## src/rtl/alu_pkg.sv

```systemverilog
// alu_pkg: ALU opcodes, flag bit positions and writeback entry type shared by the result stage
package alu_pkg;

    typedef enum logic [3:0] {
        ADD   = 4'd0,
        SUB   = 4'd1,
        AND   = 4'd2,
        OR    = 4'd3,
        XOR   = 4'd4,
        SHL   = 4'd5,
        SHR_L = 4'd6,
        SHR_A = 4'd7
    } alu_op_t;

    localparam int FLAG_N = 3;
    localparam int FLAG_Z = 2;
    localparam int FLAG_C = 1;
    localparam int FLAG_V = 0;

    // Default datapath width; the stage re-declares the entry at its own N
    localparam int ALU_N = 8;

    typedef struct packed {
        logic [ALU_N-1:0] result;
        logic [3:0]       flags;
    } alu_entry_t;

endpackage

```

## src/rtl/alu_flag_gen.sv

```systemverilog
// alu_flag_gen: combinational N/Z/C/V derivation from opcode, operands, result and adder carry
module alu_flag_gen
    import alu_pkg::*;
#(
    parameter int N = 8
) (
    input  logic [3:0]   op,
    input  logic [N-1:0] a,
    input  logic [N-1:0] b,
    input  logic [N-1:0] result,
    input  logic         add_carry,
    output logic [3:0]   flags
);

    localparam int W = $clog2(N);
    localparam logic [N-1:0] NB = N'(N);

    logic [W-1:0] shl_idx;
    logic [W-1:0] shr_idx;
    logic         in_range;
    logic         over;
    logic         c;
    logic         v;

    // Modular index arithmetic is exact whenever 1 <= b <= N, the only case it is used
    assign shl_idx  = W'(N) - W'(b);
    assign shr_idx  = W'(b) - W'(1);
    assign in_range = (b != '0) && (b <= NB);
    assign over     = b > NB;

    // Carry/overflow per opcode; logic ops and undefined codes leave both clear
    always_comb begin
        c = 1'b0;
        v = 1'b0;
        case (alu_op_t'(op))
            ADD: begin
                c = add_carry;
                v = (a[N-1] == b[N-1]) && (result[N-1] != a[N-1]);
            end
            SUB: begin
                c = add_carry;
                v = (a[N-1] == ~b[N-1]) && (result[N-1] != a[N-1]);
            end
            SHL:     c = in_range && a[shl_idx];
            SHR_L:   c = in_range && a[shr_idx];
            SHR_A:   c = in_range ? a[shr_idx] : over && a[N-1];
            default: c = 1'b0;
        endcase
    end

    assign flags[FLAG_N] = result[N-1];
    assign flags[FLAG_Z] = result == '0;
    assign flags[FLAG_C] = c;
    assign flags[FLAG_V] = v;

endmodule

```

## src/rtl/alu_result_stage.sv

```systemverilog
// alu_result_stage: 2-entry registered skid buffer capturing ALU results with flags (optional ALU_RESULT_STAGE_PERF_EN pop counter)
module alu_result_stage
    import alu_pkg::*;
#(
    parameter int N = 8
) (
    input  logic         CLK,
    input  logic         RST,
    input  logic         IN_VALID,
    output logic         IN_READY,
    input  logic [3:0]   OP,
    input  logic [N-1:0] A,
    input  logic [N-1:0] B,
    input  logic [N-1:0] RESULT,
    input  logic         ADD_CARRY,
    output logic         OUT_VALID,
    input  logic         OUT_READY,
    output logic [N-1:0] OUT_RESULT,
    output logic [3:0]   OUT_FLAGS
`ifdef ALU_RESULT_STAGE_PERF_EN
    ,
    output logic [31:0]  PERF_CNT
`endif
);

    typedef struct packed {
        logic [N-1:0] result;
        logic [3:0]   flags;
    } entry_t;

    entry_t     head;
    entry_t     tail;
    entry_t     cap;
    logic [3:0] cap_flags;
    logic [1:0] count;
    logic       push;
    logic       pop;

    alu_flag_gen #(.N(N)) u_flag_gen (
        .op        (OP),
        .a         (A),
        .b         (B),
        .result    (RESULT),
        .add_carry (ADD_CARRY),
        .flags     (cap_flags)
    );

    assign cap        = {RESULT, cap_flags};
    assign IN_READY   = count != 2'd2;
    assign OUT_VALID  = count != 2'd0;
    assign push       = IN_VALID && IN_READY;
    assign pop        = OUT_VALID && OUT_READY;
    assign OUT_RESULT = head.result;
    assign OUT_FLAGS  = head.flags;

    // Head is the output register; tail only fills when a push lands behind a stalled head
    always_ff @(posedge CLK) begin
        if (!RST) begin
            count <= 2'd0;
            head  <= '0;
            tail  <= '0;
        end else begin
            count <= count + 2'(push) - 2'(pop);
            head  <= (push && (count == 2'd0 || pop)) ? cap : (pop && count == 2'd2) ? tail : head;
            tail  <= (push && count == 2'd1 && !pop) ? cap : tail;
        end
    end

`ifdef ALU_RESULT_STAGE_PERF_EN
    // Free-running pop counter, wraps naturally at 32 bits
    always_ff @(posedge CLK) begin
        PERF_CNT <= !RST ? 32'd0 : PERF_CNT + 32'(pop);
    end
`endif

endmodule

```

## config.mk

```make
export PLATFORM = asap7
export DESIGN_NAME = alu_result_stage
export DESIGN_NICKNAME = d
export VERILOG_FILES = /design/src/rtl/alu_pkg.sv /design/src/rtl/alu_flag_gen.sv /design/src/rtl/alu_result_stage.sv
export SDC_FILE = /design/constraint.sdc
export NUM_CORES = 1
export LEC_CHECK = 0
export BUFFER_PORTS_ARGS = -buffer_cell BUFx4_ASAP7_75t_R
export CORE_UTILIZATION = 53
export CORNER = BC
export CTS_CLUSTER_DIAMETER = 40
export CTS_CLUSTER_SIZE = 25
export DETAILED_ROUTE_END_ITERATION = 6
export GPL_TIMING_DRIVEN = 0
export PLACE_DENSITY = 0.88
export SYNTH_ARGS = -nofsm -noshare
export SYNTH_HDL_FRONTEND = slang
export SYNTH_SLANG_ARGS = --single-unit
```

## constraint.sdc

```tcl
# times in ps, capacitances in fF
create_clock -name CLK -period 240 [get_ports CLK]
set_input_delay 48 -clock CLK [delete_from_list [all_inputs] [get_ports CLK]]
set_output_delay 48 -clock CLK [all_outputs]
set_load 2 [all_outputs]
```

==> flow_summary_export.csv, run 1 <==
group,metric,value,unit
sta,finalHoldViolations,0,
clock_tree,path_clk_slew,29,ps
yosys,syn_avg_cell_area,0.118,µm²
sta,period_needed,197,ps
power,cellInternalPower,252,µW
sta,setup_tns,0,ps
clock_tree,clock_root_buffer_master,"BUFx2",
critical_path,critPathCaptureType,"flip-flop",
power,power_switching_share,27.7,%
clock_tree,post_cts_resized,0,
critical_path,worst-path-buf-inv,3,
floorplan,die-area,69.7,µm²
clock_tree,cts_num_sinks,24,
yosys,register_area_share_after_synthesis,32.7,%
power,psw,96.8,µW
clock_tree,cts_made_buffers,3,
floorplan,initial_utilization,54.5,%
sta,grt_setup_unrepaired,"false",
hold_path,hold_class,"in2reg",
routing,via_total_after_detailed_routing,1787,
power,pwr-share-seq,48.1,%
power,worst_vdd_drop,4.25,mV
yosys,cell_variety_after_synth,25,
routing,antenna_violating_nets_post_route,0,
critical_path,worst_path_most_repeated_cell,"BUFx2",
yosys,synth_cells,181,
sta,timing.final.max_slew_violations,0,
floorplan,placeable_core_area,39.2,µm²
grt,grt_remaining_overflow,0,
critical_path,crit_path_max_incr_delay,50,ps
floorplan,fp.dieH,8.35,µm
yosys,synthFlopType,"DFFHQNx1",
cells_and_area,final_net_count,262,
power,p_leak,0.0180,µW
grt,grt_first_pass_wirelength,718,µm
grt,grt_start_max_net_pins,14,
job,maxCapViolCount,0,
clock_tree,insertion_delay,36,ps
routing,post-route-drc-count,0,
sta,finalClockSkew,2.94,ps
floorplan,number_of_top_level_pins,47,
routing,drt_pre_antenna_iters,3,
routing,wl,425,µm
sta,post-route-period-util,82.2,%
critical_path,cp-start-kind,"flip-flop",
sta,setup_viol_count_final,0,
critical_path,critical_path_class,"reg2reg",
status,outcome,"complete, no violations",
sta,worst_slew_margin_rel,87.2,%
yosys,synthesis.yosys.warnings,1,
power,clkPwrFrac,20.9,%
grt,grt_pass1_vias,1761,
critical_path,crit_family,"buffers and inverters",
clock_tree,cts_setup_buffers,0,
yosys,syn_area,21.4,µm²
routing,initialDrtViolationCount,29,
critical_path,worstPathCellList,"INVx1, AND3x1, BUFx2, BUFx2, OA211x2, AO21x1, AND2x2",
cells_and_area,fillCellCount,224,
critical_path,critPathSlowestCell,"DFFHQNx1",
cells_and_area,area.growth.synth_to_final,28.4,%
placed_design,port-buffer-count,43,
routing,detail_route.wl_per_cell,1.55,µm
sta,worst-slew-pin-transition,40.8,ps
cells_and_area,diodes,0,
placed_design,place_hpwl,336,µm
clock_tree,cts.path.max_buffers,2,
clock_tree,tritoncts,"built",
sta,clock.fmax,5070,MHz
floorplan,die_width,8.35,µm
routing,via_per_inst,6.52,
clock_tree,h-tree-depth,1,
placed_design,routability_congestion_estimate,0.478,
yosys,synth.net_count,214,
critical_path,arrival,226,ps
floorplan,fp-row-count,23,
clock_tree,hold_fix_buffers_at_cts,0,
yosys,count_of_state_elements_after_synthesis,24,
critical_path,crit_path_max_fanout,10,
power,power_frac_comb,31.0,%
power,cellPowerDensity,12700,nW/µm²
cells_and_area,finish.utilization,69.9,%
cells_and_area,final_layout_size_suffix_gt1_share,47.8,%
yosys,synth_async_sr_flop_share,0,%
grt,grt.total_usage,7.94,%
critical_path,worst-endpoint-required,269,ps
==> power groups by stage <==
stage | clock (µW) | combinational [µW] | sequential, µW
2_1_floorplan | 0 | 68.9 | 174
3_3_place_gp | 0 | 107 | 174
3_5_place_dp | 0 | 108 | 174
4_1_cts | 73.8 | 108 | 168
5_1_grt | 77.2 | 113 | 169
6_report | 73.0 | 108 | 168
==> cell usage after synthesis, types with 2 or more instances <==
library cell | number | area share, %
BUFx2 | 9 | 3.1
DFFHQNx1 | 24 | 33
NAND2x1 | 23 | 9.4
OA211x2 | 20 | 11
INVx1 | 28 | 5.7
AOI21x1 | 3 | 1.6
NOR2x1 | 5 | 2.0
XOR2x2 | 2 | 1.5
OR3x1 | 7 | 2.9
AO32x1 | 6 | 3.3
AO21x1 | 8 | 3.3
AND2x2 | 12 | 4.9
OR4x1 | 4 | 1.9
AO221x1 | 3 | 2.0
OA21x2 | 12 | 5.7
OA31x2 | 2 | 2.0
AND3x1 | 5 | 2.0
==> metal layers <==
metal / vias to the layer above / wire, µm / global-route usage, %
M4: 32 / 44 / 3.09
M7: - / 0 / 0
M3: 128 / 196 / 15.4
M5: 0 / 31 / 3.62
M1: 718 / - / -
M6: 0 / 0 / 0
M2: 909 / 153 / 16.8
==> worst paths after layout <==
check | from | end | slack, ps | depth (start not counted)
max | count[1] | OUT_RESULT[5] | 43 | 7
min | RESULT[3] | tail[7] | 36 | 2
max reg2reg | count[1] | OUT_RESULT[5] | 43 | 7
min reg2reg | OUT_FLAGS[2] | OUT_FLAGS[2] | 38 | 1
==> stage by stage <==
step	instances	hold WS, ps	setup WS [ps]	area, µm²	total power, µW
after floorplan	181	35.1	40.1	21.4	242
after global placement	270	36.8	27.2	27.1	281
after detailed placement	270	37.0	26.7	27.1	282
after CTS	274	35.9	43.6	27.4	350
after global routing	274	34.7	36.1	27.4	359
final	274	36.0	42.8	27.4	349
==> cell families after synthesis <==
logic type      after synthesis  synth area share, %
simple gates                 59                 25.0
flops                        24                 32.7
xor+xnor                      3                 2.25
buf+inv                      39                 9.89
compound gates               56                 30.1
==> placed cells by master (no fill, tap or decap) <==
master,count
BUFx4,43
INVx1,28
DFFHQNx1,24
NAND2x1,23
OA211x2,20
BUFx2,12
OA21x2,12
AND2x2,12
AO21x1,8
OR3x1,7
AO32x1,6
NOR2x1,5
AND3x1,5
OR4x1,4
AO221x1,3
AOI21x1,3
XOR2x2,2
OA31x2,2
BUFx3,1
OAI21x1,1
OR5x1,1
BUFx6f,1
OR2x6,1
OR3x2,1
AO22x1,1
XNOR2x2,1
BUFx4f,1
==> layout make-up <==
type                    count  area, µm²  area share, %
plain buffers              11      0.889           3.24
clock buffers               4      0.335           1.22
inverters                  28       1.22           4.46
multi-input cells         118       12.3           44.7
flip-flops and latches     24       7.00           25.5
well taps                  46       1.34           4.89
repair buffers             43       4.39           16.0
==> registers in the layout, indices dropped and copies added (netlist names) <==
signal	cells
count	2
tail	11
OUT_FLAGS	4
OUT_RESULT	7
(Power assumes the default switching activity.)
==> run 2: changes to the inputs <==
Settings changed: ABC_AREA set to 1, CORE_UTILIZATION 53 to 48, PLACE_DENSITY 0.88 to 0.84.
Clock period 240 ps to 170 ps, I/O delays scaled along.
==> run 2 against run 1 <==
Effect of this change: synthesized cell count rose by 9.9%; sequential share of layout area shrank 2.5 points; critical path depth shrank 4; critical endpoint is now OUT_VALID; critical path type is now reg2out.
==> flow_summary_export.csv, run 2 <==
group,metric,value,unit
status,outcome,"complete, no violations",
placed_design,place_hpwl,335,µm
yosys,cell_variety_after_synth,30,
yosys,post-synth-top-count-cell,"INVx1",
critical_path,critPathCaptureType,"output pin",
sta,setup_viol_count_final,0,
cells_and_area,max_ffs_per_register,11,
yosys,syn_avg_cell_area,0.114,µm²
placed_design,placed_cells_incl_taps,294,
clock_tree,hold_fix_buffers_at_cts,0,
grt,grt_first_pass_wirelength,704,µm
routing,detail_route.wl_per_cell,1.34,µm
sta,grt_setup_unrepaired,"true",
cells_and_area,multi_input_area,13.3,µm²
critical_path,worst-r2r-cell-count,8,
critical_path,worst-endpoint-required,136,ps
yosys,count_of_state_elements_after_synthesis,24,
power,p_leak,0.0200,µW
grt,grt.total_usage,6.77,%
yosys,synthesis.yosys.warnings,1,
routing,via_per_inst,5.69,
yosys,yosys-top-cells-count,"38 x INVx1, 24 x DFFHQNx1, 19 x OA21x2",
routing,antenna_violating_nets_post_route,0,
cells_and_area,final-seq-area,7.01,µm²
clock_tree,path_clk_slew,33,ps
sta,worst_slew_margin_rel,89.7,%
job,maxCapViolCount,0,
hold_path,cell_count_of_the_worst_hold_path,2,
critical_path,arrival,136,ps
power,cellPowerDensity,16500,nW/µm²
yosys,register_area_share_after_synthesis,30.7,%
floorplan,die-area,79.0,µm²
clock_tree,cts_num_sinks,24,
sta,post-route-period-util,99.9,%
yosys,synthFlopType,"DFFHQNx1",
placed_design,routability_congestion_estimate,0.485,
power,total_power,502,µW
floorplan,fp-row-count,25,
cells_and_area,registers.top_by_ff_count,"tail",
cells_and_area,final_net_count,291,
routing,initialDrtViolationCount,35,
cells_and_area,postLayoutCellArea,30.5,µm²
yosys,post-synth-top-area-fraction,30.7,%
yosys,synth_top_cell_by_area,"DFFHQNx1",
clock_tree,cts.path.max_buffers,2,
power,worst_vdd_drop,3.93,mV
clock_tree,clock_root_buffer_master,"BUFx2",
critical_path,crit_path_max_fanout,4,
cells_and_area,final_layout_size_suffix_gt1_share,45.9,%
clock_tree,tritoncts,"built",
grt,grt_start_max_net_pins,14,
yosys,synth_async_sr_flop_share,0,%
grt,grt_remaining_overflow,0,
placed_design,area_after_dpl,28.8,µm²
cells_and_area,layout_commonest_cell,"BUFx4",
yosys,post_synth_main_area_contributors,"DFFHQNx1 31%, OA21x2 8.5%, INVx1 7.3%",
sta,finalHoldViolations,0,
clock_tree,h-tree-depth,1,
sta,period_needed,170,ps
yosys,synth.net_count,232,
clock_tree,insertion_delay,38,ps
cells_and_area,diodes,0,
sta,timing.final.max_slew_violations,0,
grt,grt_pass1_vias,1824,
routing,post-route-drc-count,0,
critical_path,cp-start-kind,"flip-flop",
cells_and_area,area.growth.synth_to_final,33.9,%
sta,worst_hold_slack,13.8,ps
routing,drt_pre_antenna_iters,3,
floorplan,number_of_top_level_pins,47,
hold_path,hold_class,"in2reg",
sta,worst-slew-pin-transition,33.1,ps
cells_and_area,layout.cells.most_common_list,"44 x BUFx4, 35 x INVx1, 23 x DFFHQNx1, 19 x OA21x2, 18 x NAND2x1",
floorplan,placeable_core_area,46.3,µm²
cells_and_area,finish.cell_count_without_fillers,307,
floorplan,die_width,8.89,µm
placed_design,port-buffer-count,45,
sta,finalClockSkew,4.33,ps
yosys,syn_area,22.8,µm²
cells_and_area,finish.utilization,65.9,%
cells_and_area,fillCellCount,271,
critical_path,critical_path_class,"reg2out",
floorplan,fp.dieH,8.89,µm
routing,via_total_after_detailed_routing,1748,
yosys,synth_cells,199,
routing,wl,412,µm
floorplan,initial_utilization,49.2,%
sta,clock.fmax,5890,MHz
clock_tree,cts_made_buffers,3,
## run 2: changes by cell type in the layout (fill, tap and decap cells not counted), sizes merged, moves of 9 or more
cell   delta
BUF       +9
INV      +13
OA211    -17
NOR2     +11
## run 2: worst paths after layout
| path | startpoint | to | slack [ps] |
|---|---|---|---|
| setup reg to reg | count[0] | OUT_RESULT[2] | 0.2 |
| setup / recovery | count[0] | OUT_VALID | 0.1 |
| hold / removal | RESULT[3] | tail[7] | 14 |
| hold reg to reg | tail[0] | tail[0] | 47 |
## run 2: worst max-delay path: stages, from the launching register on
cell	delay, ps
DFFHQNx2	58
BUFx3	19
NAND2x1	8
BUFx4f	14
## run 2: cell families (layout without fill, tap and decap cells)
| family | count (synthesis) | in the layout | share of synthesized area, % |
|---|---|---|---|
| buffers and inverters | 50 | 108 | 12.0 |
| DFF | 24 | 24 | 30.7 |
| AOI/OAI and AO/OA | 61 | 61 | 29.1 |
| and+or+nand+nor | 60 | 60 | 25.2 |
| xor gates and xnor gates | 4 | 4 | 2.88 |
## run 2: stage by stage
stage	setup WS, ps	TNS, ps
4_1_cts	-8.00	-57.5
2_1_floorplan	0.596	0
3_3_place_gp	-8.81	-88.4
6_report	0.134	0
5_1_grt	-5.91	-43.6
3_5_place_dp	-10.5	-102
## run 2: routing by layer
metal  wire length, µm  global-route usage, %
M6                   0                      0
M7                   0                      0
M2                 158                   13.6
M4                  31                   2.11
M3                 193                   13.6
M5                  28                   3.82
## run 2: power breakdown
part / total, µW / switching [µW] / internal (µW)
Combinational: 165 / 73.8 / 91.4
Sequential: 232 / 5.24 / 227
Clock: 105 / 66.6 / 38.3
## run 2: timing repair
item,in CTS,in global routing
pin swaps,3,4
setup buffers,5,3
gates resized for setup,6,8
gates cloned,1,0
hold endpoints to repair,0,0
setup endpoints to repair,11,19
## run 2: area by class of cell
type,instances,share of cell area (%)
Tap cell,50,4.78
Buffer,9,3.35
Timing Repair Buffer,54,18.1
Multi-Input combinational cell,125,43.5
Inverter,41,6.17
Clock buffer,4,1.10
Sequential cell,24,23.0
==> run 3: changes to the inputs <==
Settings changed: PLACE_DENSITY 0.84 to 0.81.
==> run 3 against run 2 <==
Effect of this change: the run now ends with setup timing unresolved; global-route usage increased by 0.13 points; clock power is 7% lower; clock skew is 2.0 ps lower; critical path depth increased by 5; hold slack better by 0.33 ps; combinational power is essentially flat; die area unchanged; via count grew 0.57%; register-to-register slack about the same.
==> flow_summary_export.csv, run 3 (synthesis results as in run 2) <==
group,metric,value,unit
routing,via_total_after_detailed_routing,1758,
sta,clock.fmax,5860,MHz
critical_path,worstReg2RegStart,"count[0]",
power,psw,149,µW
power,cellPowerDensity,16300,nW/µm²
routing,post-route-drc-count,0,
cells_and_area,registers.top_by_ff_count,"tail",
floorplan,die-area,79.0,µm²
clock_tree,path_clk_slew,33,ps
placed_design,port-buffer-count,45,
floorplan,placeable_core_area,46.3,µm²
routing,via_per_inst,5.76,
sta,finalHoldViolations,0,
clock_tree,cts.path.max_buffers,2,
job,maxCapViolCount,0,
clock_tree,insertion_delay,37,ps
power,p_leak,0.0195,µW
sta,post-route-period-util,100,%
routing,wl,418,µm
sta,worst-slew-pin-transition,32.7,ps
cells_and_area,diodes,0,
grt,grt_first_pass_wirelength,705,µm
clock_tree,hold_fix_buffers_at_cts,0,
critical_path,arrival,210,ps
floorplan,die_width,8.89,µm
critical_path,timing.reg2reg.setup_slack,-0.6,ps
routing,detail_route.wl_per_cell,1.37,µm
power,power_switching_share,30.3,%
cells_and_area,max_ffs_per_register,11,
critical_path,crit_path_max_fanout,10,
sta,period_needed,171,ps
sta,final.setup.worst_slack,-0.598,ps
critical_path,worst-endpoint-required,209,ps
critical_path,worst-r2r-cell-count,8,
floorplan,fp.dieH,8.89,µm
routing,antenna_violating_nets_post_route,0,
hold_path,hold_start,"RESULT[3]",
floorplan,fp-row-count,25,
clock_tree,cts_num_sinks,24,
status,outcome,"finished, violations left",
placed_design,routability_congestion_estimate,0.489,
cells_and_area,layout_commonest_cell,"BUFx4",
cells_and_area,final_net_count,289,
status,violations,"setup timing",
placed_design,place_hpwl,331,µm
critical_path,cp-start-kind,"flip-flop",
cells_and_area,finish.cell_count_without_fillers,305,
floorplan,number_of_top_level_pins,47,
grt,grt_remaining_overflow,0,
power,pwr-share-seq,47.0,%
power,clkPwrFrac,19.9,%
sta,worst_slew_margin_rel,89.8,%
placed_design,placed_cells_incl_taps,294,
routing,m3RoutedLength,196,µm
power,worst_vdd_drop,4.06,mV
power,total_power,492,µW
cells_and_area,final_layout_size_suffix_gt1_share,43.9,%
hold_path,hold_class,"in2reg",
clock_tree,tritoncts,"built",
critical_path,critPathCaptureType,"flip-flop",
sta,grt_setup_unrepaired,"true",
floorplan,initial_utilization,49.2,%
hold_path,worst_case_hold_path_end_point,"tail[7]",
cells_and_area,area.growth.synth_to_final,32.2,%
power,power_frac_comb,33.1,%
clock_tree,cts_made_buffers,3,
routing,wl_m4,29,µm
sta,timing.final.max_slew_violations,0,
sta,finalClockSkew,2.29,ps
power,cellInternalPower,342,µW
grt,grt_start_max_net_pins,15,
cells_and_area,layout.cells.most_common_list,"43 x BUFx4, 36 x INVx1, 23 x DFFHQNx1, 19 x OA21x2, 17 x NAND2x1",
clock_tree,h-tree-depth,1,
routing,initialDrtViolationCount,26,
critical_path,rr_endpoint,"OUT_RESULT[1]",
routing,drt_pre_antenna_iters,4,
routing,drt-m2-wl,164,µm
clock_tree,clock_root_buffer_master,"BUFx2",
sta,setup_viol_count_final,2,
hold_path,cell_count_of_the_worst_hold_path,2,
grt,grt.total_usage,6.91,%
grt,grt_pass1_vias,1748,
critical_path,critical_path_class,"reg2reg",
[run 3: critical path, cell delays in order (launching register included)]
cell and delay (ps):
DFFHQNx2 52, NOR2x1 17, INVx2 11, NAND3x2 18, INVx2 9, BUFx6f 16, AO22x1 20, AO21x1 16
AND2x2 14
[run 3: timing repair]
action | 4_1_cts | 5_1_grt
gates resized for setup | 2 | 10
endpoints found under the setup margin | 10 | 12
gates cloned | 1 | 0
setup buffers | 3 | 3
pin swaps | 0 | 4
[run 3: area by class of cell]
cell class	count	area (µm²)
multi-input combinational	125	13.2
clock buffer	3	0.219
tap	50	1.46
clock inverter	1	0.0729
timing repair buffer	51	5.21
inverter	41	1.88
buffer	9	0.977
fill	262	16.2
sequential	24	7.01
timing repair inverter	1	0.0583
[run 3: worst max-delay path by stage]
stage,startpoint,to,slack [ps]
global placement,B[0],OUT_FLAGS[1],-8
CTS,count[0],OUT_FLAGS[0],-3
finish,count[0],OUT_RESULT[1],-0.6
detailed placement,B[0],OUT_FLAGS[1],-10
floorplan,count[0],OUT_RESULT[0],0.6
global route,count[0],OUT_RESULT[6],-6
[run 3: routing by layer]
metal  GRT usage, %  part of all wire, %
M2             14.8                   39
M6                0                    0
M5             3.38                  6.7
M7                0                    0
M4             2.22                  6.9
M3             13.3                   47
[run 3: power by group through the flow]
stage	sequential [µW]	combinational [µW]	clock, µW
after detailed placement	240	152	0
after global placement	240	151	0
after global routing	232	170	104
after CTS	231	157	98.0
final	231	163	97.6
after floorplan	239	98.6	0
[run 3: stage by stage]
stage / TNS (ps) / hold WS [ps] / setup WS [ps] / area, µm² / util, %
after floorplan: 0 / 39.6 / 0.596 / 22.8 / -
after global placement: -83.6 / 44.4 / -8.33 / 28.8 / 62.3
after detailed placement: -97.7 / 44.7 / -10.0 / 28.8 / 62.3
after CTS: -13.4 / 14.1 / -3.09 / 29.5 / 63.7
after global routing: -38.5 / 12.2 / -5.82 / 30.1 / 65.0
final: -0.897 / 14.1 / -0.598 / 30.1 / 65.0
